This run uses the ASAP7 PDK with modified .lib files. The gates' delay, capacitance and power values were changed, so the results differ from those of the original ASAP7. The other PDK files (.lef, .gds, wire RC) are unchanged.

==> src/rtl/tcm_enc_4d_8psk_pkg.sv <==
// Shared types, default parity-check polynomials and the 4D-8PSK mapper for tcm_enc_4d_8psk.
package tcm_enc_types;

  typedef logic [2:0]       symb_idx_t;
  typedef logic [3:0][2:0]  symb4_t;

  typedef enum logic {ST_IDLE, ST_RUN} state_t;

  localparam logic [6:0] cH0 = 7'o103;
  localparam logic [6:0] cH1 = 7'o030;
  localparam logic [6:0] cH2 = 7'o066;

  // Row j is coded bit j = {p, w0..w10}; column k is the contribution to z_k.
  localparam symb_idx_t cGEN [12][4] = '{
    '{3'd1, 3'd1, 3'd1, 3'd1},
    '{3'd0, 3'd2, 3'd0, 3'd2},
    '{3'd0, 3'd0, 3'd2, 3'd2},
    '{3'd0, 3'd0, 3'd0, 3'd2},
    '{3'd2, 3'd2, 3'd2, 3'd2},
    '{3'd0, 3'd0, 3'd0, 3'd4},
    '{3'd0, 3'd0, 3'd4, 3'd0},
    '{3'd0, 3'd4, 3'd0, 3'd0},
    '{3'd4, 3'd0, 3'd0, 3'd0},
    '{3'd0, 3'd1, 3'd0, 3'd1},
    '{3'd0, 3'd0, 3'd1, 3'd1},
    '{3'd0, 3'd0, 3'd0, 3'd1}
  };

  function automatic logic [3:0] code_width(input logic [1:0] code);
    return 4'd8 + {2'b00, code};
  endfunction

  function automatic logic [10:0] info_mask(input logic [1:0] code);
    logic [10:0] m;
    case (code)
      2'd0:    m = 11'h0FF;
      2'd1:    m = 11'h1FF;
      2'd2:    m = 11'h3FF;
      default: m = 11'h7FF;
    endcase
    return m;
  endfunction

  function automatic symb4_t map4d(input logic [11:0] c);
    symb4_t z;
    z = '0;
    for (int unsigned j = 0; j < 12; j++) begin
      for (int unsigned k = 0; k < 4; k++) begin
        if (c[j]) z[k] = z[k] + cGEN[j][k];
      end
    end
    return z;
  endfunction

endpackage

==> src/rtl/tcm_enc_4d_8psk_conv.sv <==
// 64-state systematic feedback rate-2/3 convolutional encoder: state register, parity and next state.
module tcm_enc_conv
  import tcm_enc_types::*;
#(
  parameter logic [6:0] pH0 = cH0,
  parameter logic [6:0] pH1 = cH1,
  parameter logic [6:0] pH2 = cH2
) (
  input  logic iclk,
  input  logic ireset,
  input  logic iclr,
  input  logic iupd,
  input  logic ix1,
  input  logic ix2,
  output logic op
);

  logic [5:0] s_q;
  logic [5:0] s_d;
  logic [5:0] s_cur;

  // A clear applies to the word being encoded, not just the next one.
  assign s_cur = iclr ? '0 : s_q;
  assign op    = s_cur[5];

  always_comb begin
    s_d = s_q;
    if (iupd) begin
      s_d = {s_cur[4:0], 1'b0}
          ^ ({6{ix1}} & pH1[5:0])
          ^ ({6{ix2}} & pH2[5:0])
          ^ ({6{op}}  & pH0[5:0]);
    end
  end

  always_ff @(posedge iclk or posedge ireset) begin
    if (ireset) s_q <= '0;
    else        s_q <= s_d;
  end

endmodule

==> src/rtl/tcm_enc_4d_8psk.sv <==
// 4D-8PSK TCM encoder/mapper with sop/eop framing and valid/ready output register.
// Optional 180-degree differential rotation of the top uncoded bit: define TCM_ENC_DIFF_EN.
module tcm_enc_4d_8psk
  import tcm_enc_types::*;
#(
  parameter logic [6:0]  pH0    = cH0,
  parameter logic [6:0]  pH1    = cH1,
  parameter logic [6:0]  pH2    = cH2,
  parameter int unsigned pLEN_W = 16
) (
  input  logic              iclk,
  input  logic              ireset,
  input  logic              iclkena,
  input  logic [1:0]        icode,
  input  logic [pLEN_W-1:0] ilen,
  input  logic              ival,
  input  logic              isop,
  input  logic [10:0]       idat,
  output logic              ordy,
  input  logic              iordy,
  output logic              oval,
  output logic              osop,
  output logic              oeop,
  output logic [3:0][2:0]   osymb,
  output logic              oerr
);

  state_t            state_q, state_d;
  logic [pLEN_W-1:0] len_q, len_d;
  logic [pLEN_W-1:0] cnt_q, cnt_d;
  logic              oval_q, oval_d;
  logic              osop_q, osop_d;
  logic              oeop_q, oeop_d;
  logic              oerr_q, oerr_d;
  symb4_t            osymb_q, osymb_d;

  logic              accept;
  logic [10:0]       w;
  logic              p;
  symb4_t            mapped;
  symb4_t            symb_w;
  logic [pLEN_W-1:0] len_eff;
  logic [pLEN_W-1:0] cnt_inc;

  assign ordy    = ~oval_q | iordy;
  assign accept  = iclkena & ival & ordy;
  assign w       = idat & info_mask(icode);
  assign len_eff = (ilen == '0) ? pLEN_W'(1) : ilen;
  assign cnt_inc = cnt_q + pLEN_W'(1);

  tcm_enc_conv #(
    .pH0 (pH0),
    .pH1 (pH1),
    .pH2 (pH2)
  ) u_conv (
    .iclk   (iclk),
    .ireset (ireset),
    .iclr   (isop),
    .iupd   (accept),
    .ix1    (w[0]),
    .ix2    (w[1]),
    .op     (p)
  );

  assign mapped = map4d({w, p});

`ifdef TCM_ENC_DIFF_EN
  symb_idx_t phi_q, phi_d;
  symb_idx_t phi_cur;
  logic      u;

  assign phi_cur = isop ? '0 : phi_q;
  assign u       = w[code_width(icode) - 4'd1];

  always_comb begin
    phi_d = phi_q;
    if (accept) phi_d = phi_cur + {u, 2'b00};
    for (int unsigned k = 0; k < 4; k++) begin
      symb_w[k] = mapped[k] + phi_cur;
    end
  end

  always_ff @(posedge iclk or posedge ireset) begin
    if (ireset)       phi_q <= '0;
    else if (iclkena) phi_q <= phi_d;
  end
`else
  assign symb_w = mapped;
`endif

  always_comb begin
    state_d = state_q;
    len_d   = len_q;
    cnt_d   = cnt_q;
    oval_d  = oval_q;
    osop_d  = osop_q;
    oeop_d  = oeop_q;
    oerr_d  = 1'b0;
    osymb_d = osymb_q;
    if (accept) begin
      oval_d  = 1'b1;
      osymb_d = symb_w;
      if (isop) begin
        // A sop in RUN is flagged but otherwise restarts the frame like in IDLE.
        len_d   = len_eff;
        cnt_d   = pLEN_W'(1);
        osop_d  = 1'b1;
        oerr_d  = (state_q == ST_RUN);
        oeop_d  = (len_eff == pLEN_W'(1));
        state_d = oeop_d ? ST_IDLE : ST_RUN;
      end else if (state_q == ST_IDLE) begin
        osop_d  = 1'b0;
        oeop_d  = 1'b0;
        oerr_d  = 1'b1;
      end else begin
        cnt_d   = cnt_inc;
        osop_d  = 1'b0;
        oeop_d  = (cnt_inc == len_q);
        state_d = oeop_d ? ST_IDLE : ST_RUN;
      end
    end else if (iordy) begin
      oval_d = 1'b0;
    end
  end

  always_ff @(posedge iclk or posedge ireset) begin
    if (ireset) begin
      state_q <= ST_IDLE;
      len_q   <= '0;
      cnt_q   <= '0;
      oval_q  <= 1'b0;
      osop_q  <= 1'b0;
      oeop_q  <= 1'b0;
      oerr_q  <= 1'b0;
      osymb_q <= '0;
    end else if (iclkena) begin
      state_q <= state_d;
      len_q   <= len_d;
      cnt_q   <= cnt_d;
      oval_q  <= oval_d;
      osop_q  <= osop_d;
      oeop_q  <= oeop_d;
      oerr_q  <= oerr_d;
      osymb_q <= osymb_d;
    end
  end

  assign oval  = oval_q;
  assign osop  = osop_q;
  assign oeop  = oeop_q;
  assign oerr  = oerr_q;
  assign osymb = osymb_q;

endmodule

==> config.mk <==
export PLATFORM = asap7
export DESIGN_NAME = tcm_enc_4d_8psk
export DESIGN_NICKNAME = d
export VERILOG_FILES = /design/src/rtl/tcm_enc_4d_8psk_pkg.sv /design/src/rtl/tcm_enc_4d_8psk_conv.sv /design/src/rtl/tcm_enc_4d_8psk.sv
export SDC_FILE = /design/constraint.sdc
export NUM_CORES = 1
export LEC_CHECK = 0
export ABC_AREA = 0
export BUFFER_PORTS_ARGS = -buffer_cell BUFx2_ASAP7_75t_R
export CORE_UTILIZATION = 35
export CORNER = WC
export DETAILED_ROUTE_END_ITERATION = 6
export SLEW_MARGIN = 20
export SYNTH_ARGS = -nofsm -noshare
export SYNTH_HDL_FRONTEND = slang
export SYNTH_SLANG_ARGS = --single-unit
export WC_NLDM_LIB_FILES = /design/modified/asap7sc7p5t_AO_RVT_SS_nldm_211120.lib /design/modified/asap7sc7p5t_INVBUF_RVT_SS_nldm_220122.lib /design/modified/asap7sc7p5t_OA_RVT_SS_nldm_211120.lib /design/modified/asap7sc7p5t_SIMPLE_RVT_SS_nldm_211120.lib /design/modified/asap7sc7p5t_SEQ_RVT_SS_nldm_220123.lib
==> constraint.sdc <==
# times in ps, capacitances in fF
create_clock -name iclk -period 415 [get_ports iclk]
set_input_delay 83 -clock iclk [delete_from_list [all_inputs] [get_ports iclk]]
set_output_delay 83 -clock iclk [all_outputs]
set_load 0.5 [all_outputs]
==> asap7_excerpts/config.mk <==
# Excerpt of asap7/config.mk
# The design's config.mk overrides what is set with ?=.
export DONT_USE_CELLS          = *x1p*_ASAP7* *xp*_ASAP7*
export DONT_USE_CELLS          += SDF* ICG*
export PLACE_DENSITY ?= 0.60
export MIN_ROUTING_LAYER       ?= M2
export MIN_CLK_ROUTING_LAYER   ?= M4
export MAX_ROUTING_LAYER       ?= M7
==> asap7_excerpts/tech.lef <==
# Excerpt of asap7/lef/asap7_tech_1x_201209.lef
LAYER M2
  TYPE ROUTING ;
  DIRECTION HORIZONTAL ;
  WIDTH 0.018 ;
  PITCH 0.045 0.036 ;
END M2
LAYER M3
  TYPE ROUTING ;
  DIRECTION VERTICAL ;
  PITCH 0.036 ;
  WIDTH 0.018 ;
END M3
LAYER M4
  TYPE ROUTING ;
  DIRECTION HORIZONTAL ;
  PITCH 0.048 ;
  WIDTH 0.024 ;
END M4
LAYER M5
  TYPE ROUTING ;
  DIRECTION VERTICAL ;
  PITCH 0.048 ;
  WIDTH 0.024 ;
END M5
LAYER M6
  TYPE ROUTING ;
  DIRECTION HORIZONTAL ;
  PITCH 0.064 ;
  WIDTH 0.032 ;
END M6
LAYER M7
  TYPE ROUTING ;
  DIRECTION VERTICAL ;
  PITCH 0.064 ;
  WIDTH 0.032 ;
  TYPE ROUTING ;
  DIRECTION VERTICAL ;
END M7
# Excerpt of asap7/lef/asap7sc7p5t_28_R_1x_220121a.lef
SITE asap7sc7p5t
  CLASS CORE ;
  SIZE 0.054 BY 0.270 ;
END asap7sc7p5t
==> asap7_excerpts/setRC.tcl <==
# Excerpt of asap7/setRC.tcl
# Resistance in kohm and capacitance in fF, per um of wire. Final timing uses extracted values instead.
set_layer_rc -layer M2 -resistance 4.62311E-02 -capacitance 1.84542E-01
set_layer_rc -layer M3 -resistance 3.63251E-02 -capacitance 1.53955E-01
set_layer_rc -layer M4 -resistance 2.03083E-02 -capacitance 1.89434E-01
set_layer_rc -layer M5 -resistance 1.93005E-02 -capacitance 1.71593E-01
set_layer_rc -layer M6 -resistance 1.18619E-02 -capacitance 1.76146E-01
set_layer_rc -layer M7 -resistance 1.25311E-02 -capacitance 1.47030E-01
set_wire_rc -signal -resistance 3.23151E-02 -capacitance 1.73323E-01
set_wire_rc -clock -resistance 5.13971E-02 -capacitance 1.44549E-01
==> asap7_excerpts/modified/cells.lib <==
/* Modified .lib (not the original ASAP7 values) */
/* Excerpt of the modified library that the flow read. It holds, for a selection of cell families,
   the type with the most instances after synthesis of the first run. It also covers part of the
   worst setup path after layout of the first run. Delay tables are given for some arcs of that
   path, cut to the rows and columns near its slews and loads. Where several tables fit an arc's
   edges, the slowest sets its delay; tables that set no delay on this path are left out. The other
   tables are samples, cut to their first index points. Units and nominal conditions, the same in
   each file, are given once. Everything else is left out. */
/* /design/modified/asap7sc7p5t_AO_RVT_SS_nldm_211120.lib (modified) */
library (asap7sc7p5t_AO_RVT_SS_nldm_211120) {
  delay_model : table_lookup;
  capacitive_load_unit (1,ff);
  leakage_power_unit : "1pW";
  time_unit : "1ps";
  voltage_unit : "1V";
  nom_voltage : 0.63;
  lu_table_template (delay_template_7x7_x1) {
    variable_1 : input_net_transition;
    variable_2 : total_output_net_capacitance;
  }
  cell (AO21x1_ASAP7_75t_R) {
    area : 0.08748;
    leakage_power () {
      value : 1930.64;
    }
    pin (Y) {
      direction : output;
      function : "(A1 * A2) + (B)";
    }
    pin (A1) {
      direction : input;
      capacitance : 0.401315;
    }
    pin (A2) {
      direction : input;
      capacitance : 0.412037;
    }
    pin (B) {
      direction : input;
      capacitance : 0.41273;
    }
  }
  cell (AO32x1_ASAP7_75t_R) {
    area : 0.11664;
    pin (Y) {
      direction : output;
      function : "(A1 * A2 * A3) + (B1 * B2)";
      timing () {
        related_pin : "A2";
        timing_sense : positive_unate;
        timing_type : combinational;
        when : "(A1 * A3 * B1 * !B2)";
        cell_fall (delay_template_7x7_x1) {
          index_1 ("5, 10, 20, 40");
          index_2 ("0.72, 1.44, 2.88");
          values ( \
            "31.3505, 35.2862, 41.7435", \
            "32.429, 36.3638, 42.8416", \
            "34.2929, 38.2295, 44.7341", \
            "37.952, 41.8794, 48.3851" \
          );
        }
      }
    }
    pin (A1) {
      direction : input;
      capacitance : 0.364243;
    }
    pin (A2) {
      direction : input;
      capacitance : 0.298626;
    }
    pin (A3) {
      direction : input;
      capacitance : 0.3363;
    }
    pin (B1) {
      direction : input;
      capacitance : 0.324006;
    }
    pin (B2) {
      direction : input;
      capacitance : 0.291013;
    }
  }
}
/* /design/modified/asap7sc7p5t_INVBUF_RVT_SS_nldm_220122.lib (modified) */
library (asap7sc7p5t_INVBUF_RVT_SS_nldm_211120) {
  lu_table_template (delay_template_7x7_x1) {
    variable_1 : input_net_transition;
    variable_2 : total_output_net_capacitance;
  }
  cell (BUFx2_ASAP7_75t_R) {
    area : 0.0729;
    leakage_power () {
      value : 4375.29;
    }
    pin (Y) {
      direction : output;
      function : "A";
      timing () {
        related_pin : "A";
        timing_sense : positive_unate;
        timing_type : combinational;
        cell_rise (delay_template_7x7_x1) {
          index_1 ("5, 10");
          index_2 ("1.44, 2.88");
          values ( \
            "25.3834, 30.893", \
            "27.3564, 32.8906" \
          );
        }
      }
    }
    pin (A) {
      direction : input;
      capacitance : 0.410265;
    }
  }
  cell (INVx1_ASAP7_75t_R) {
    area : 0.04374;
    leakage_power () {
      value : 1675.96;
    }
    pin (Y) {
      direction : output;
      function : "!A";
      timing () {
        related_pin : "A";
        timing_sense : negative_unate;
        timing_type : combinational;
        cell_rise (delay_template_7x7_x1) {
          index_1 ("5, 10, 20");
          index_2 ("0.72, 1.44");
          values ( \
            "9.83667, 14.4771", \
            "11.5884, 16.2608", \
            "15.0579, 19.8285" \
          );
        }
      }
    }
    pin (A) {
      direction : input;
      capacitance : 0.584554;
    }
  }
}
/* /design/modified/asap7sc7p5t_OA_RVT_SS_nldm_211120.lib (modified) */
library (asap7sc7p5t_OA_RVT_SS_nldm_211120) {
  lu_table_template (delay_template_7x7_x1) {
    variable_1 : input_net_transition;
    variable_2 : total_output_net_capacitance;
  }
  power_lut_template (power_template_7x7_x1) {
    variable_1 : input_transition_time;
    variable_2 : total_output_net_capacitance;
  }
  cell (OA21x2_ASAP7_75t_R) {
    area : 0.10206;
    leakage_power () {
      value : 3194.47;
    }
    pin (Y) {
      direction : output;
      function : "(A1 * B) + (A2 * B)";
      internal_power () {
        related_pin : "B";
        when : "(!A1 * A2)";
        rise_power (power_template_7x7_x1) {
          index_1 ("5, 10");
          index_2 ("1.44, 2.88, 5.76");
          values ( \
            "0.139031, 0.145138, 0.150828", \
            "0.137085, 0.142978, 0.148766" \
          );
        }
      }
    }
    pin (A1) {
      direction : input;
      capacitance : 0.615606;
    }
    pin (A2) {
      direction : input;
      capacitance : 0.651509;
    }
    pin (B) {
      direction : input;
      capacitance : 0.63793;
    }
  }
  cell (OAI21x1_ASAP7_75t_R) {
    area : 0.11664;
    pin (Y) {
      direction : output;
      function : "(!A1 * !A2) + (!B)";
      timing () {
        related_pin : "A2";
        timing_sense : negative_unate;
        timing_type : combinational;
        cell_rise (delay_template_7x7_x1) {
          index_1 ("20, 40");
          index_2 ("0.72, 1.44");
          values ( \
            "12.2934, 15.3128", \
            "14.9604, 18.3749" \
          );
        }
      }
    }
    pin (A1) {
      direction : input;
      capacitance : 1.23389;
    }
    pin (A2) {
      direction : input;
      capacitance : 1.04924;
    }
    pin (B) {
      direction : input;
      capacitance : 1.40107;
    }
  }
}
/* /design/modified/asap7sc7p5t_SIMPLE_RVT_SS_nldm_211120.lib (modified) */
library (asap7sc7p5t_SIMPLE_RVT_SS_nldm_211120) {
  lu_table_template (delay_template_7x7_x1) {
    variable_1 : input_net_transition;
    variable_2 : total_output_net_capacitance;
  }
  power_lut_template (power_template_7x7_x1) {
    variable_1 : input_transition_time;
    variable_2 : total_output_net_capacitance;
  }
  cell (AND3x1_ASAP7_75t_R) {
    area : 0.08748;
    leakage_power () {
      value : 3121.15;
    }
    pin (Y) {
      direction : output;
      function : "(A * B * C)";
      timing () {
        related_pin : "A";
        timing_sense : positive_unate;
        timing_type : combinational;
        cell_rise (delay_template_7x7_x1) {
          index_1 ("5, 10");
          index_2 ("0.72, 1.44");
          values ( \
            "19.0942, 22.5677", \
            "19.8149, 23.2679" \
          );
        }
      }
    }
    pin (A) {
      direction : input;
      capacitance : 0.427961;
    }
    pin (B) {
      direction : input;
      capacitance : 0.398684;
    }
    pin (C) {
      direction : input;
      capacitance : 0.398068;
    }
  }
  cell (FAx1_ASAP7_75t_R) {
    area : 0.20412;
    leakage_power () {
      value : 6035.55;
    }
    pin (CON) {
      direction : output;
      function : "(!A * !B) + (!A * !CI) + (!B * !CI)";
      timing () {
        related_pin : "A";
        timing_sense : negative_unate;
        timing_type : combinational;
        cell_rise (delay_template_7x7_x1) {
          index_1 ("5, 10");
          index_2 ("0.72, 1.44");
          values ( \
            "26.9924, 35.6276", \
            "28.5691, 37.2307" \
          );
        }
      }
    }
    pin (SN) {
      direction : output;
      function : "(A * B * !CI) + (A * !B * CI) + (!A * B * CI) + (!A * !B * !CI)";
    }
    pin (A) {
      direction : input;
      capacitance : 1.64779;
    }
    pin (B) {
      direction : input;
      capacitance : 1.80297;
    }
    pin (CI) {
      direction : input;
      capacitance : 1.36818;
    }
  }
  cell (NAND2x1_ASAP7_75t_R) {
    area : 0.08748;
    leakage_power () {
      value : 1652.24;
    }
    pin (Y) {
      direction : output;
      function : "(!A) + (!B)";
      timing () {
        related_pin : "A";
        timing_sense : negative_unate;
        timing_type : combinational;
        cell_rise (delay_template_7x7_x1) {
          index_1 ("5, 10, 20");
          index_2 ("0.72, 1.44, 2.88");
          values ( \
            "13.5866, 17.8947, 26.3294", \
            "15.079, 19.4241, 27.8938", \
            "18.29, 22.6087, 31.0787" \
          );
        }
      }
    }
    pin (A) {
      direction : input;
      capacitance : 0.998891;
    }
    pin (B) {
      direction : input;
      capacitance : 0.9984;
    }
  }
  cell (NOR2x1_ASAP7_75t_R) {
    area : 0.08748;
    leakage_power () {
      value : 1934.12;
    }
    pin (Y) {
      direction : output;
      function : "(!A * !B)";
      timing () {
        related_pin : "A";
        timing_sense : negative_unate;
        timing_type : combinational;
        cell_rise (delay_template_7x7_x1) {
          index_1 ("5, 10, 20");
          index_2 ("0.72, 1.44");
          values ( \
            "10.7374, 14.318", \
            "11.9941, 15.6013", \
            "14.1697, 17.8038" \
          );
        }
      }
    }
    pin (A) {
      direction : input;
      capacitance : 1.10004;
    }
    pin (B) {
      direction : input;
      capacitance : 1.11812;
    }
  }
  cell (OR3x1_ASAP7_75t_R) {
    area : 0.08748;
    leakage_power () {
      value : 2812.07;
    }
    pin (Y) {
      direction : output;
      function : "(A) + (B) + (C)";
    }
    pin (A) {
      direction : input;
      capacitance : 0.620572;
    }
    pin (B) {
      direction : input;
      capacitance : 0.57732;
    }
    pin (C) {
      direction : input;
      capacitance : 0.577909;
    }
  }
  cell (OR4x2_ASAP7_75t_R) {
    area : 0.11664;
    pin (Y) {
      direction : output;
      function : "(A) + (B) + (C) + (D)";
      timing () {
        related_pin : "B";
        timing_sense : positive_unate;
        timing_type : combinational;
        cell_fall (delay_template_7x7_x1) {
          index_1 ("40, 80, 160");
          index_2 ("1.44, 2.88");
          values ( \
            "60.6403, 66.6551", \
            "67.6396, 73.629", \
            "78.9111, 85.1431" \
          );
        }
      }
    }
    pin (A) {
      direction : input;
      capacitance : 0.624218;
    }
    pin (B) {
      direction : input;
      capacitance : 0.573778;
    }
    pin (C) {
      direction : input;
      capacitance : 0.571097;
    }
    pin (D) {
      direction : input;
      capacitance : 0.591312;
    }
  }
  cell (TIEHIx1_ASAP7_75t_R) {
    area : 0.04374;
    leakage_power () {
      value : 1.95234;
    }
    pin (H) {
      direction : output;
      function : "1";
    }
  }
  cell (XNOR2x2_ASAP7_75t_R) {
    area : 0.16038;
    leakage_power () {
      value : 4034.35;
    }
    pin (Y) {
      direction : output;
      function : "(A * B) + (!A * !B)";
      timing () {
        related_pin : "A";
        timing_sense : positive_unate;
        timing_type : combinational;
        when : "B";
        cell_rise (delay_template_7x7_x1) {
          index_1 ("5, 10");
          index_2 ("1.44, 2.88, 5.76");
          values ( \
            "26.4252, 31.302, 39.7283", \
            "27.5219, 32.4004, 40.8275" \
          );
        }
      }
      internal_power () {
        related_pin : "B";
        when : "!A";
        rise_power (power_template_7x7_x1) {
          index_1 ("5, 10");
          index_2 ("1.44, 2.88, 5.76");
          values ( \
            "0.489609, 0.496595, 0.503357", \
            "0.485129, 0.491967, 0.498755" \
          );
        }
      }
    }
    pin (A) {
      direction : input;
      capacitance : 0.884147;
    }
    pin (B) {
      direction : input;
      capacitance : 0.841615;
    }
  }
}
/* /design/modified/asap7sc7p5t_SEQ_RVT_SS_nldm_220123.lib (modified) */
library (asap7sc7p5t_SEQ_RVT_SS_nldm_220123) {
  lu_table_template (delay_template_7x7) {
    variable_1 : input_net_transition;
    variable_2 : total_output_net_capacitance;
  }
  power_lut_template (passive_power_template_7x1) {
    variable_1 : input_transition_time;
  }
  cell (DFFASRHQNx1_ASAP7_75t_R) {
    area : 0.37908;
    leakage_power () {
      value : 8809.66;
    }
    pin (QN) {
      direction : output;
      function : "IQN";
      timing () {
        related_pin : "CLK";
        timing_sense : non_unate;
        timing_type : rising_edge;
        cell_fall (delay_template_7x7) {
          index_1 ("20, 40, 80");
          index_2 ("0.72, 1.44");
          values ( \
            "48.0922, 53.3286", \
            "51.9592, 57.195", \
            "58.128, 63.3842" \
          );
        }
      }
    }
    pin (CLK) {
      direction : input;
      capacitance : 0.512099;
      internal_power () {
        when : "(!D * !RESETN * !SETN * !QN)";
        rise_power (passive_power_template_7x1) {
          index_1 ("5, 10, 20");
          values ( \
            "0.295053, 0.292867, 0.289406" \
          );
        }
      }
    }
    pin (D) {
      direction : input;
      capacitance : 0.622817;
    }
    pin (RESETN) {
      direction : input;
      capacitance : 0.830749;
    }
    pin (SETN) {
      direction : input;
      capacitance : 1.21116;
    }
    ff (IQN,IQNN) {
      clear : "!SETN";
      clocked_on : "CLK";
      next_state : "!D";
      preset : "!RESETN";
    }
  }
}
Results with the modified .lib:
# Use of the excerpt's cells after synthesis of the first run
[synth_cell_usage] cell_type="DFFASRHQNx1" count=54 total_area_um2=20.470
[synth_cell_usage] cell_type="BUFx2" count=35 total_area_um2=2.552
[synth_cell_usage] cell_type="INVx1" count=34 total_area_um2=1.487
[synth_cell_usage] cell_type="OA21x2" count=33 total_area_um2=3.368
[synth_cell_usage] cell_type="NAND2x1" count=32 total_area_um2=2.799
[synth_cell_usage] cell_type="AO21x1" count=28 total_area_um2=2.449
[synth_cell_usage] cell_type="XNOR2x2" count=24 total_area_um2=3.849
[synth_cell_usage] cell_type="AND3x1" count=18 total_area_um2=1.575
[synth_cell_usage] cell_type="OAI21x1" count=16 total_area_um2=1.866
[synth_cell_usage] cell_type="OR3x1" count=15 total_area_um2=1.312
[synth_cell_usage] cell_type="NOR2x1" count=12 total_area_um2=1.050
[synth_cell_usage] cell_type="FAx1" count=4 total_area_um2=0.816
[synth_cell_usage] cell_type="OR4x2" count=4 total_area_um2=0.467
[synth_cell_usage] cell_type="AO32x1" count=2 total_area_um2=0.233
[synth_cell_usage] cell_type="TIEHIx1" count=1 total_area_um2=0.044
[synth_cell_usage] cell_type="types not in the excerpt (22)" count=60 total_area_um2=7.363
[synth_cell_usage] cell_type="all cells" count=372 total_area_um2=51.701

# Slew, load and delay along the final worst setup path of the first run
# Loads are pin plus wire capacitance. Wire resistance can move a delay away from a plain table lookup.
[layout_launch] path_kind="reg2reg" launch_clk_at_ps=90.2
[layout_arcs] cell_type="DFFASRHQNx1" arc="CLK to QN" edges="rise to fall" input_wire_delay_ps=0.0 input_transition_ps=52.0 fanout=2 load_fF=1.31 arc_delay_ps=58.1
[layout_arcs] cell_type="OR5x2" arc="E to Y" edges="fall to fall" input_wire_delay_ps=0.2 input_transition_ps=24.0 fanout=10 load_fF=7.91 arc_delay_ps=96.4
[layout_arcs] cell_type="OR4x2" arc="B to Y" edges="fall to fall" input_wire_delay_ps=1.7 input_transition_ps=58.4 fanout=4 load_fF=2.73 arc_delay_ps=69.1
[layout_arcs] cell_type="OR4x1" arc="C to Y" edges="fall to fall" input_wire_delay_ps=0.4 input_transition_ps=29.0 fanout=1 load_fF=0.54 arc_delay_ps=48.1
[layout_arcs] cell_type="AO32x1" arc="A2 to Y" edges="fall to fall" input_wire_delay_ps=0.0 input_transition_ps=16.4 fanout=1 load_fF=0.58 arc_delay_ps=32.9
[layout_arcs] cell_type="OR5x1" arc="E to Y" edges="fall to fall" input_wire_delay_ps=0.0 input_transition_ps=12.7 fanout=2 load_fF=2.06 arc_delay_ps=69.0
[layout_arcs] cell_type="OAI21x1" arc="A2 to Y" edges="fall to rise" input_wire_delay_ps=0.2 input_transition_ps=33.9 fanout=1 load_fF=0.77 arc_delay_ps=14.4
[layout_capture] t_arrival_ps=480.7 t_required_ps=487.0 path_slack_ps=6.3

Results with the modified .lib:
==> flow_metrics.env, run 1 <==
export IMPL_root_buffer="BUFx4"
export IMPL_grt_pass1_vias=3279
export IMPL_grt_first_pass_wirelength_mm=1.57
export IMPL_synth_top_area_share=0.396
export IMPL_r2r_start="cnt_q[4]$_DFFE_PP0P_"
export IMPL_p_total_mw=0.459
export IMPL_ys_top_cells_by_count="DFFASRHQNx1 (54), BUFx2 (35), INVx1 (34)"
export IMPL_finalMaxSlewViolations=0
export IMPL_p_leak_nw=1040
export IMPL_first_pass_iters=4
export IMPL_netlist_area_sq_um=51.7
export IMPL_cts_buffer_depth=2
export IMPL_clockPowerShare=0.157
export IMPL_fp_row_count=44
export IMPL_fp_dieW_um=14.2
export IMPL_avgSynthCellArea_sq_um=0.139
export IMPL_via_per_inst=6.26
export IMPL_synth_seq_area_share=0.396
export IMPL_fillers=718
export IMPL_track_usage=0.0618
export IMPL_ys_flop_type="DFFASRHQNx1"
export IMPL_slew_headroom=0.619
export IMPL_worstSetupEndpointType="flip-flop"
export IMPL_clk_latency_ps=91
export IMPL_antenna_cells=0
export IMPL_drive_gt1_frac=0.376
export IMPL_finalHoldViolCount=0
export IMPL_critPathMaxFanout=10
export IMPL_vdd_drop_max_uv=1840
export IMPL_fin_skew_ps=8.28
export IMPL_drtAntennaViolNets=0
export IMPL_synth_seq_cells=54
export IMPL_vias=3481
export IMPL_clk_pin_slew_ps=52
export IMPL_worst_slew_pin_slew_ps=122
export IMPL_place_congestion=0.603
export IMPL_htreeDepth=2
export IMPL_initial_utilization=0.360
export IMPL_fp_dieArea_sq_um=200
export IMPL_hold_slack_ps=10.1
export IMPL_worst_r2r_path_depth=6
export IMPL_status="finished clean"
export IMPL_cts_setup_buffers=0
export IMPL_synth_cell_types=37
export IMPL_multi_input_area_sq_um=26.3
export IMPL_place_area_sq_um=59.3
export IMPL_cap_violations=0
export IMPL_power_switching_mw=0.129
export IMPL_port_buffers=51
export IMPL_async_flop_share=1.00
export IMPL_final_min_clock_period_ps=409
export IMPL_fin_crit_sh=0.985
export IMPL_cts_sinks=54
export IMPL_postRouteWirelength_um=961
export IMPL_final_area_sq_um=60.1
export IMPL_powerDensity_nw_per_um2=7650
export IMPL_synth_warnings=1
export IMPL_drt_iter0_markers=73
export IMPL_hold_depth=2
export IMPL_setup_viol=0
export IMPL_utilization=0.418
export IMPL_fmax_mhz=2450
export IMPL_tritoncts="done"
export IMPL_pwr_share_comb=0.393
export IMPL_area_growth_pct=16.2
export IMPL_wl_per_cell_um=1.73
export IMPL_nNetsFinal=506
export IMPL_grt_overflow=0
export IMPL_rrSetupSlack_ps=6
export IMPL_hpwl_um=749
export IMPL_crit_required_ps=487
export IMPL_seqPwrFrac=0.450
export IMPL_netlist_instances=372
export IMPL_hold_path_class="in2reg"
export IMPL_cts_buffers=5
export IMPL_crit_type="reg2reg"
export IMPL_grt_max_degree=37
export IMPL_hold_end="oerr$_DFFE_PP0P_"
export IMPL_min_from="iclkena"
export IMPL_synth_area_leader_cell="DFFASRHQNx1"
export IMPL_seq_area_sq_um=20.5
export IMPL_swShare=0.281
export IMPL_r2r_end="oeop$_DFFE_PP0P_"
export IMPL_arrival_ps=481
export IMPL_boundaryPins=52
export IMPL_post_place_cells=548
export IMPL_synth_area_leaders="DFFASRHQNx1 (40%), XNOR2x2 (7.4%), OA21x2 (6.5%)"
export IMPL_start_kind="flip-flop"
export IMPL_intPower_mw=0.329
export IMPL_drc_errors=0
export IMPL_yosysMostFrequentCell="DFFASRHQNx1"
export IMPL_die_h_um=14.2
export IMPL_coreArea_sq_um=144
export IMPL_instances_no_fill=556
export IMPL_rsz0062_at_grt="no"
[cells by family (layout without fill, tap and decap cells)]
group                      count (synthesis)  count (layout)  synth area share
buffers and inverters                     76             119            0.0959
DFF                                       54              54             0.396
adders and majority gates                  5               5            0.0183
other                                      1              54          0.000846
AOI/OAI and AO/OA                         91              91             0.186
and+or+nand+nor                          113             113             0.204
xor gates and xnor gates                  32              32            0.0993
[routing by layer]
layer | wire (um) | GRT usage | vias to the layer above | part of all wire
M7 | 0 | 0 | - | 0
M6 | 0 | 0 | 0 | 0
M5 | 40 | 0.0225 | 2 | 0.042
M4 | 57 | 0.0151 | 41 | 0.059
M3 | 455 | 0.117 | 140 | 0.47
M2 | 407 | 0.149 | 1948 | 0.42
M1 | - | - | 1350 | -
[layout make-up]
class | instances | share of cell area
multi-input combinational | 241 | 0.438
sequential | 54 | 0.341
timing repair buffer | 77 | 0.102
tap | 88 | 0.0427
tie | 54 | 0.0393
inverter | 34 | 0.0252
clock buffer | 5 | 0.00850
clock inverter | 3 | 0.00388
[worst max-delay path by stage]
stage,slack (ps),depth (start not counted),from,to
floorplan,-20,10,isop,osymb[11]$_DFFE_PP0P_
finish,6,6,cnt_q[4]$_DFFE_PP0P_,oeop$_DFFE_PP0P_
global placement,-2,9,icode[1],osymb[11]$_DFFE_PP0P_
detailed placement,-12,9,icode[1],osymb[11]$_DFFE_PP0P_
CTS,2,6,cnt_q[4]$_DFFE_PP0P_,oeop$_DFFE_PP0P_
global route,1,6,cnt_q[4]$_DFFE_PP0P_,oeop$_DFFE_PP0P_
[power by group through the flow]
| stage | combinational, mW | sequential (mW) | clock (mW) |
|---|---|---|---|
| 2_1_floorplan | 0.166 | 0.207 | 0 |
| 4_1_cts | 0.181 | 0.207 | 0.0740 |
| 3_3_place_gp | 0.180 | 0.211 | 0 |
| 5_1_grt | 0.188 | 0.209 | 0.0769 |
| 3_5_place_dp | 0.181 | 0.211 | 0 |
| 6_report | 0.180 | 0.207 | 0.0721 |
[flip-flops by register name, summed over array words and instances, names as in the netlist]
name,count
cnt_q,16
oerr,1
oeop,1
oval,1
osop,1
len_q,16
state_q,1
u_conv.s_q,5
osymb,12
[what timing repair did]
item | CTS | global route
endpoints found under the setup margin | 0 | 2
hold buffers | 0 | 0
resized for setup | 0 | 1
[layout by cell type (no fill, tap or decap), types with 18 or more instances in the layout]
cell / Yosys / routed
OA21x2: 33 / 33
TIEHIx1: 1 / 54
AO21x1: 28 / 28
DFFASRHQNx1: 54 / 54
AND3x1: 18 / 18
BUFx2: 35 / 51
INVx1: 34 / 33
NAND2x1: 32 / 32
BUFx3: 1 / 24
XNOR2x2: 24 / 24
[critical path, stage by stage (launching register included)]
cell         delay [ps]
DFFASRHQNx1          58
OR5x2                96
OR4x2                69
OR4x1                48
AO32x1               33
OR5x1                69
OAI21x1              14
[metrics by stage]
| step | setup TNS, ps | setup slack, ps |
|---|---|---|
| floorplan | -19.8 | -19.8 |
| global placement | -1.82 | -1.82 |
| detailed placement | -12.1 | -12.1 |
| CTS | 0 | 1.88 |
| global route | 0 | 1.15 |
| finish | 0 | 6.26 |
No activity file was read; power rests on OpenSTA's default activity.
==> run 2, diff against run 1 <==
--- a/config.mk
+++ b/config.mk
@@ -7,9 +7,13 @@
 export LEC_CHECK = 0
 export ABC_AREA = 0
 export BUFFER_PORTS_ARGS = -buffer_cell BUFx2_ASAP7_75t_R
+export CELL_PAD_IN_SITES_DETAIL_PLACEMENT = 1
+export CELL_PAD_IN_SITES_GLOBAL_PLACEMENT = 2
+export CORE_MARGIN = 1
 export CORE_UTILIZATION = 35
 export CORNER = WC
 export DETAILED_ROUTE_END_ITERATION = 6
+export PLACE_DENSITY_LB_ADDON = 0.1
 export SLEW_MARGIN = 20
 export SYNTH_ARGS = -nofsm -noshare
 export SYNTH_HDL_FRONTEND = slang
Results with the modified .lib:
==> flow_metrics.env, run 2 (synthesized netlist as in run 1, its figures left out) <==
export IMPL_vias=3468
export IMPL_arrival_ps=479
export IMPL_worst_r2r_path_depth=6
export IMPL_slowest_stage="OR5x2"
export IMPL_crit_type="reg2reg"
export IMPL_grt_max_degree=26
export IMPL_grt_pass1_vias=3453
export IMPL_rsz0062_at_grt="no"
export IMPL_rrSetupSlack_ps=12
export IMPL_final_min_clock_period_ps=403
export IMPL_clk_latency_ps=93
export IMPL_initial_utilization=0.360
export IMPL_fp_dieArea_sq_um=200
export IMPL_area_growth_pct=16.4
export IMPL_port_buffers=51
export IMPL_boundaryPins=52
export IMPL_clk_pin_slew_ps=52
export IMPL_critPathMaxFanout=10
export IMPL_r2r_start="cnt_q[4]$_DFFE_PP0P_"
export IMPL_cap_violations=0
export IMPL_drtAntennaViolNets=0
export IMPL_wl_m2_um=523
export IMPL_status="finished clean"
export IMPL_slew_headroom=0.572
export IMPL_fp_row_count=44
export IMPL_die_h_um=14.2
export IMPL_post_place_cells=549
export IMPL_track_usage=0.0707
export IMPL_wl_per_cell_um=1.96
export IMPL_grt_overflow=0
export IMPL_cts_sinks=54
export IMPL_coreArea_sq_um=144
export IMPL_drc_errors=0
export IMPL_powerDensity_nw_per_um2=7730
export IMPL_worst_path_largest_cell_delay_ps=95
export IMPL_fp_dieW_um=14.2
export IMPL_htreeDepth=2
export IMPL_vdd_drop_max_uv=2170
export IMPL_fmax_mhz=2480
export IMPL_p_leak_nw=1050
export IMPL_worst_slew_pin_slew_ps=137
export IMPL_hold_path_class="in2reg"
export IMPL_crit_required_ps=491
export IMPL_nNetsFinal=507
export IMPL_instances_no_fill=557
export IMPL_finalMaxSlewViolations=0
export IMPL_m3_length_um=479
export IMPL_fin_crit_sh=0.971
export IMPL_setup_viol=0
export IMPL_postRouteWirelength_mm=1.09
export IMPL_antenna_cells=0
export IMPL_crit_path_end="oeop$_DFFE_PP0P_"
export IMPL_hpwl_um=861
export IMPL_drive_gt1_frac=0.377
export IMPL_cts_buffers=5
export IMPL_path_cells="OR5x2 > OR4x2 > OR4x1 > AO32x1 > OR5x1 > OAI21x1"
export IMPL_cts_buffer_depth=2
export IMPL_root_buffer="BUFx4"
export IMPL_p_total_mw=0.465
export IMPL_place_congestion=0.536
export IMPL_routed_wl_m4_um=57
export IMPL_worstSetupStartpoint="cnt_q[4]$_DFFE_PP0P_"
export IMPL_start_kind="flip-flop"
export IMPL_via_per_inst=6.23
export IMPL_drt_iter0_markers=67
export IMPL_worstSetupEndpointType="flip-flop"
export IMPL_r2r_end="oeop$_DFFE_PP0P_"
export IMPL_grt_first_pass_wirelength_mm=1.74
export IMPL_first_pass_iters=3
export IMPL_tritoncts="done"
export IMPL_fillers=900
export IMPL_finalHoldViolCount=0
export IMPL_fin_skew_ps=7.96
export IMPL_layout_common_cells="DFFASRHQNx1 (54), TIEHIx1 (54), BUFx2 (51)"
[run 2: cell count changes in the layout (fill, tap and decap cells not counted)]
cell / delta
BUFx3: +2
INVx2: -1
INVx4: +1
INVx3: -1
[run 2: layout make-up]
| class | instances | area, sq um | area share |
|---|---|---|---|
| multi-input combinational | 241 | 26.3 | 0.437 |
| sequential | 54 | 20.5 | 0.340 |
| timing repair buffer | 78 | 6.20 | 0.103 |
| tap | 88 | 2.57 | 0.0426 |
| tie | 54 | 2.36 | 0.0392 |
| inverter | 34 | 1.52 | 0.0252 |
| clock buffer | 6 | 0.598 | 0.00993 |
| clock inverter | 2 | 0.190 | 0.00315 |
[run 2: power breakdown]
group | switching [mW] | total [mW] | internal (mW)
combinational | 0.0660 | 0.182 | 0.115
clock | 0.0438 | 0.0765 | 0.0326
sequential | 0.0214 | 0.207 | 0.186
total | 0.131 | 0.465 | 0.333
[run 2: metrics by stage]
step	hold WS (ps)	setup TNS [ps]	area, sq um	util	setup WS [ps]
after global routing	3.21	0	60.2	0.419	4.65
after detailed placement	46.2	-10.6	59.4	0.413	-10.6
after CTS	4.78	0	60.2	0.419	5.18
final	8.07	0	60.2	0.419	12.1
after global placement	45.4	-2.37	59.4	0.413	-2.37
after floorplan	43.7	-19.8	54.4	-	-19.8
[run 2: worst min-delay path by stage]
| stage | startpoint | endpoint | slack, ps | cells after the start |
|---|---|---|---|---|
| global route | iclkena | oerr$_DFFE_PP0P_ | 3 | 2 |
| global placement | oerr$_DFFE_PP0P_ | oerr$_DFFE_PP0P_ | 45 | 1 |
| detailed placement | oerr$_DFFE_PP0P_ | oerr$_DFFE_PP0P_ | 46 | 1 |
| floorplan | oerr$_DFFE_PP0P_ | oerr$_DFFE_PP0P_ | 44 | 1 |
| finish | iclkena | oerr$_DFFE_PP0P_ | 8 | 2 |
| CTS | iclkena | oerr$_DFFE_PP0P_ | 5 | 2 |
[run 2: routing by layer]
layer / track usage / share of wire
M7: 0 / 0
M3: 0.124 / 0.44
M4: 0.0242 / 0.052
M5: 0.0198 / 0.027
M6: 0 / 0
M2: 0.181 / 0.48
[run 2: what timing repair did]
item,4_1_cts,5_1_grt
setup buffers,0,0
hold endpoints to repair,0,0
gates resized for setup,0,1
setup endpoints to repair,0,2
hold buffers,0,0
[run 2: critical path: cells and delay by family (launching register included)]
kind / cells / cell delay [ps]
AND/OR/NAND/NOR: 4 / 281
flip-flops: 1 / 57
AO/OA/AOI/OAI: 2 / 47
==> run 3, diff against run 2 <==
==> constraint.sdc (replaced) <==
# times in ps, capacitances in fF
create_clock -name iclk -period 513 [get_ports iclk]
set_input_delay 102.6 -clock iclk [delete_from_list [all_inputs] [get_ports iclk]]
set_output_delay 102.6 -clock iclk [all_outputs]
set_load 0.5 [all_outputs]
Results with the modified .lib:
==> flow_metrics.env, run 3 (synthesized netlist as in run 1, its figures left out) <==
export IMPL_nNetsFinal=487
export IMPL_place_congestion=0.534
export IMPL_clk_latency_ps=95
export IMPL_fp_dieArea_sq_um=200
export IMPL_cts_repair_resized=0
export IMPL_tritoncts="done"
export IMPL_layout_common_cells="DFFASRHQNx1 (54), TIEHIx1 (54), BUFx2 (51)"
export IMPL_cts_sinks=54
export IMPL_final_area_sq_um=58.6
export IMPL_htreeDepth=2
export IMPL_grt_first_pass_wirelength_mm=1.72
export IMPL_grt_pass1_vias=3342
export IMPL_drtAntennaViolNets=0
export IMPL_root_buffer="BUFx4"
export IMPL_fp_row_count=44
export IMPL_grt_overflow=0
export IMPL_setup_viol=0
export IMPL_fin_skew_ps=7.22
export IMPL_port_buffers=51
export IMPL_slew_headroom=0.550
export IMPL_post_place_cells=529
export IMPL_postRouteWirelength_mm=1.08
export IMPL_cts_buffers=5
export IMPL_worstSetupEndpointType="flip-flop"
export IMPL_finalHoldViolCount=0
export IMPL_drc_errors=0
export IMPL_fillers=921
export IMPL_crit_family="simple AND/OR/NAND/NOR gates"
export IMPL_crit_type="reg2reg"
export IMPL_status="finished clean"
export IMPL_p_total_mw=0.367
export IMPL_tns_ps=0
export IMPL_coreArea_sq_um=144
export IMPL_arrival_ps=513
export IMPL_first_pass_iters=3
export IMPL_worst_path_largest_cell_delay_ps=99
export IMPL_slowest_stage="OR5x1"
export IMPL_drive_gt1_frac=0.345
export IMPL_boundaryPins=52
export IMPL_crit_required_ps=589
export IMPL_drt_iter0_markers=94
export IMPL_final_min_clock_period_ps=437
export IMPL_fp_dieW_um=14.2
export IMPL_hpwl_um=794
export IMPL_finalMaxSlewViolations=0
export IMPL_fin_ws_ps=75.8
export IMPL_clk_pin_slew_ps=53
export IMPL_pre_cts_slack_ps=57.2
export IMPL_via_per_inst=6.52
export IMPL_grt_max_degree=33
export IMPL_powerDensity_nw_per_um2=6260
export IMPL_cts_setup_buffers=0
export IMPL_track_usage=0.0695
export IMPL_antenna_cells=0
export IMPL_instances_no_fill=537
export IMPL_path_cells="OR5x1 > OR4x2 > OR4x1 > AO32x1 > OR5x1 > OAI21x1"
export IMPL_die_h_um=14.2
export IMPL_hold_path_class="in2reg"
export IMPL_critPathMaxFanout=10
export IMPL_fmax_mhz=2290
export IMPL_worst_slew_pin_slew_ps=144
export IMPL_vdd_drop_max_uv=1640
export IMPL_p_leak_nw=957
export IMPL_rsz0062_at_grt="no"
export IMPL_cts_buffer_depth=2
export IMPL_cts_hold_buf=0
export IMPL_path_common_cell="OR5x1"
export IMPL_fin_crit_sh=0.852
export IMPL_place_area_sq_um=57.6
export IMPL_cap_violations=0
export IMPL_wl_per_cell_um=2.00
export IMPL_initial_utilization=0.360
export IMPL_vias=3499
export IMPL_area_growth_pct=13.3
export IMPL_start_kind="flip-flop"
export IMPL_crit_buf_inv=0
-- run 3: changes by cell type in the layout (fill, tap and decap cells not counted) --
cell / before / now
OR5x1: 4 / 5
BUFx3: 26 / 5
NOR2x1: 11 / 12
CKINVDCx5p33: 0 / 1
NOR2x2: 1 / 0
OR5x2: 1 / 0
INVx5: 1 / 0
INVx3: 1 / 2
-- run 3: final timing paths --
kind                                       from              endpoint  slack (ps)  depth (start not counted)
setup / recovery           cnt_q[2]$_DFFE_PP0P_      oeop$_DFFE_PP0P_          76                          6
max in group asynchronous                ireset  len_q[0]$_DFFE_PP0P_         334                          3
hold reg to reg                oerr$_DFFE_PP0P_      oerr$_DFFE_PP0P_          45                          1
min in group asynchronous                ireset  osymb[8]$_DFFE_PP0P_          59                          2
setup reg to reg           cnt_q[2]$_DFFE_PP0P_      oeop$_DFFE_PP0P_          76                          6
hold / removal                          iclkena      oerr$_DFFE_PP0P_          26                          2
-- run 3: metrics by stage --
step                hold WS [ps]   util
detailed placement          46.5  0.401
finish                      26.4  0.408
global route                20.3  0.408
global placement            45.5  0.401
floorplan                   43.7      -
CTS                         23.2  0.408
-- run 3: area by class of cell --
type | instances | area (sq um) | area share
timing repair buffer | 58 | 4.45 | 0.0759
clock inverter | 3 | 0.481 | 0.00821
multi-input combinational | 241 | 26.2 | 0.448
sequential | 54 | 20.5 | 0.349
clock buffer | 5 | 0.510 | 0.00871
tap | 88 | 2.57 | 0.0438
tie | 54 | 2.36 | 0.0403
inverter | 34 | 1.52 | 0.0259
-- run 3: power breakdown --
part | internal, mW | leakage, nW | switching [mW]
Sequential | 0.150 | 287 | 0.0227
Combinational | 0.0847 | 641 | 0.0465
Clock | 0.0243 | 29.5 | 0.0374
-- run 3: per-layer routing --
layer | GRT usage | vias up | wire, um
M5 | 0.0183 | 0 | 29
M4 | 0.0252 | 29 | 62
M2 | 0.176 | 2035 | 512
M6 | 0 | 0 | 0
M1 | - | 1312 | -
M3 | 0.123 | 123 | 470
M7 | 0 | - | 0
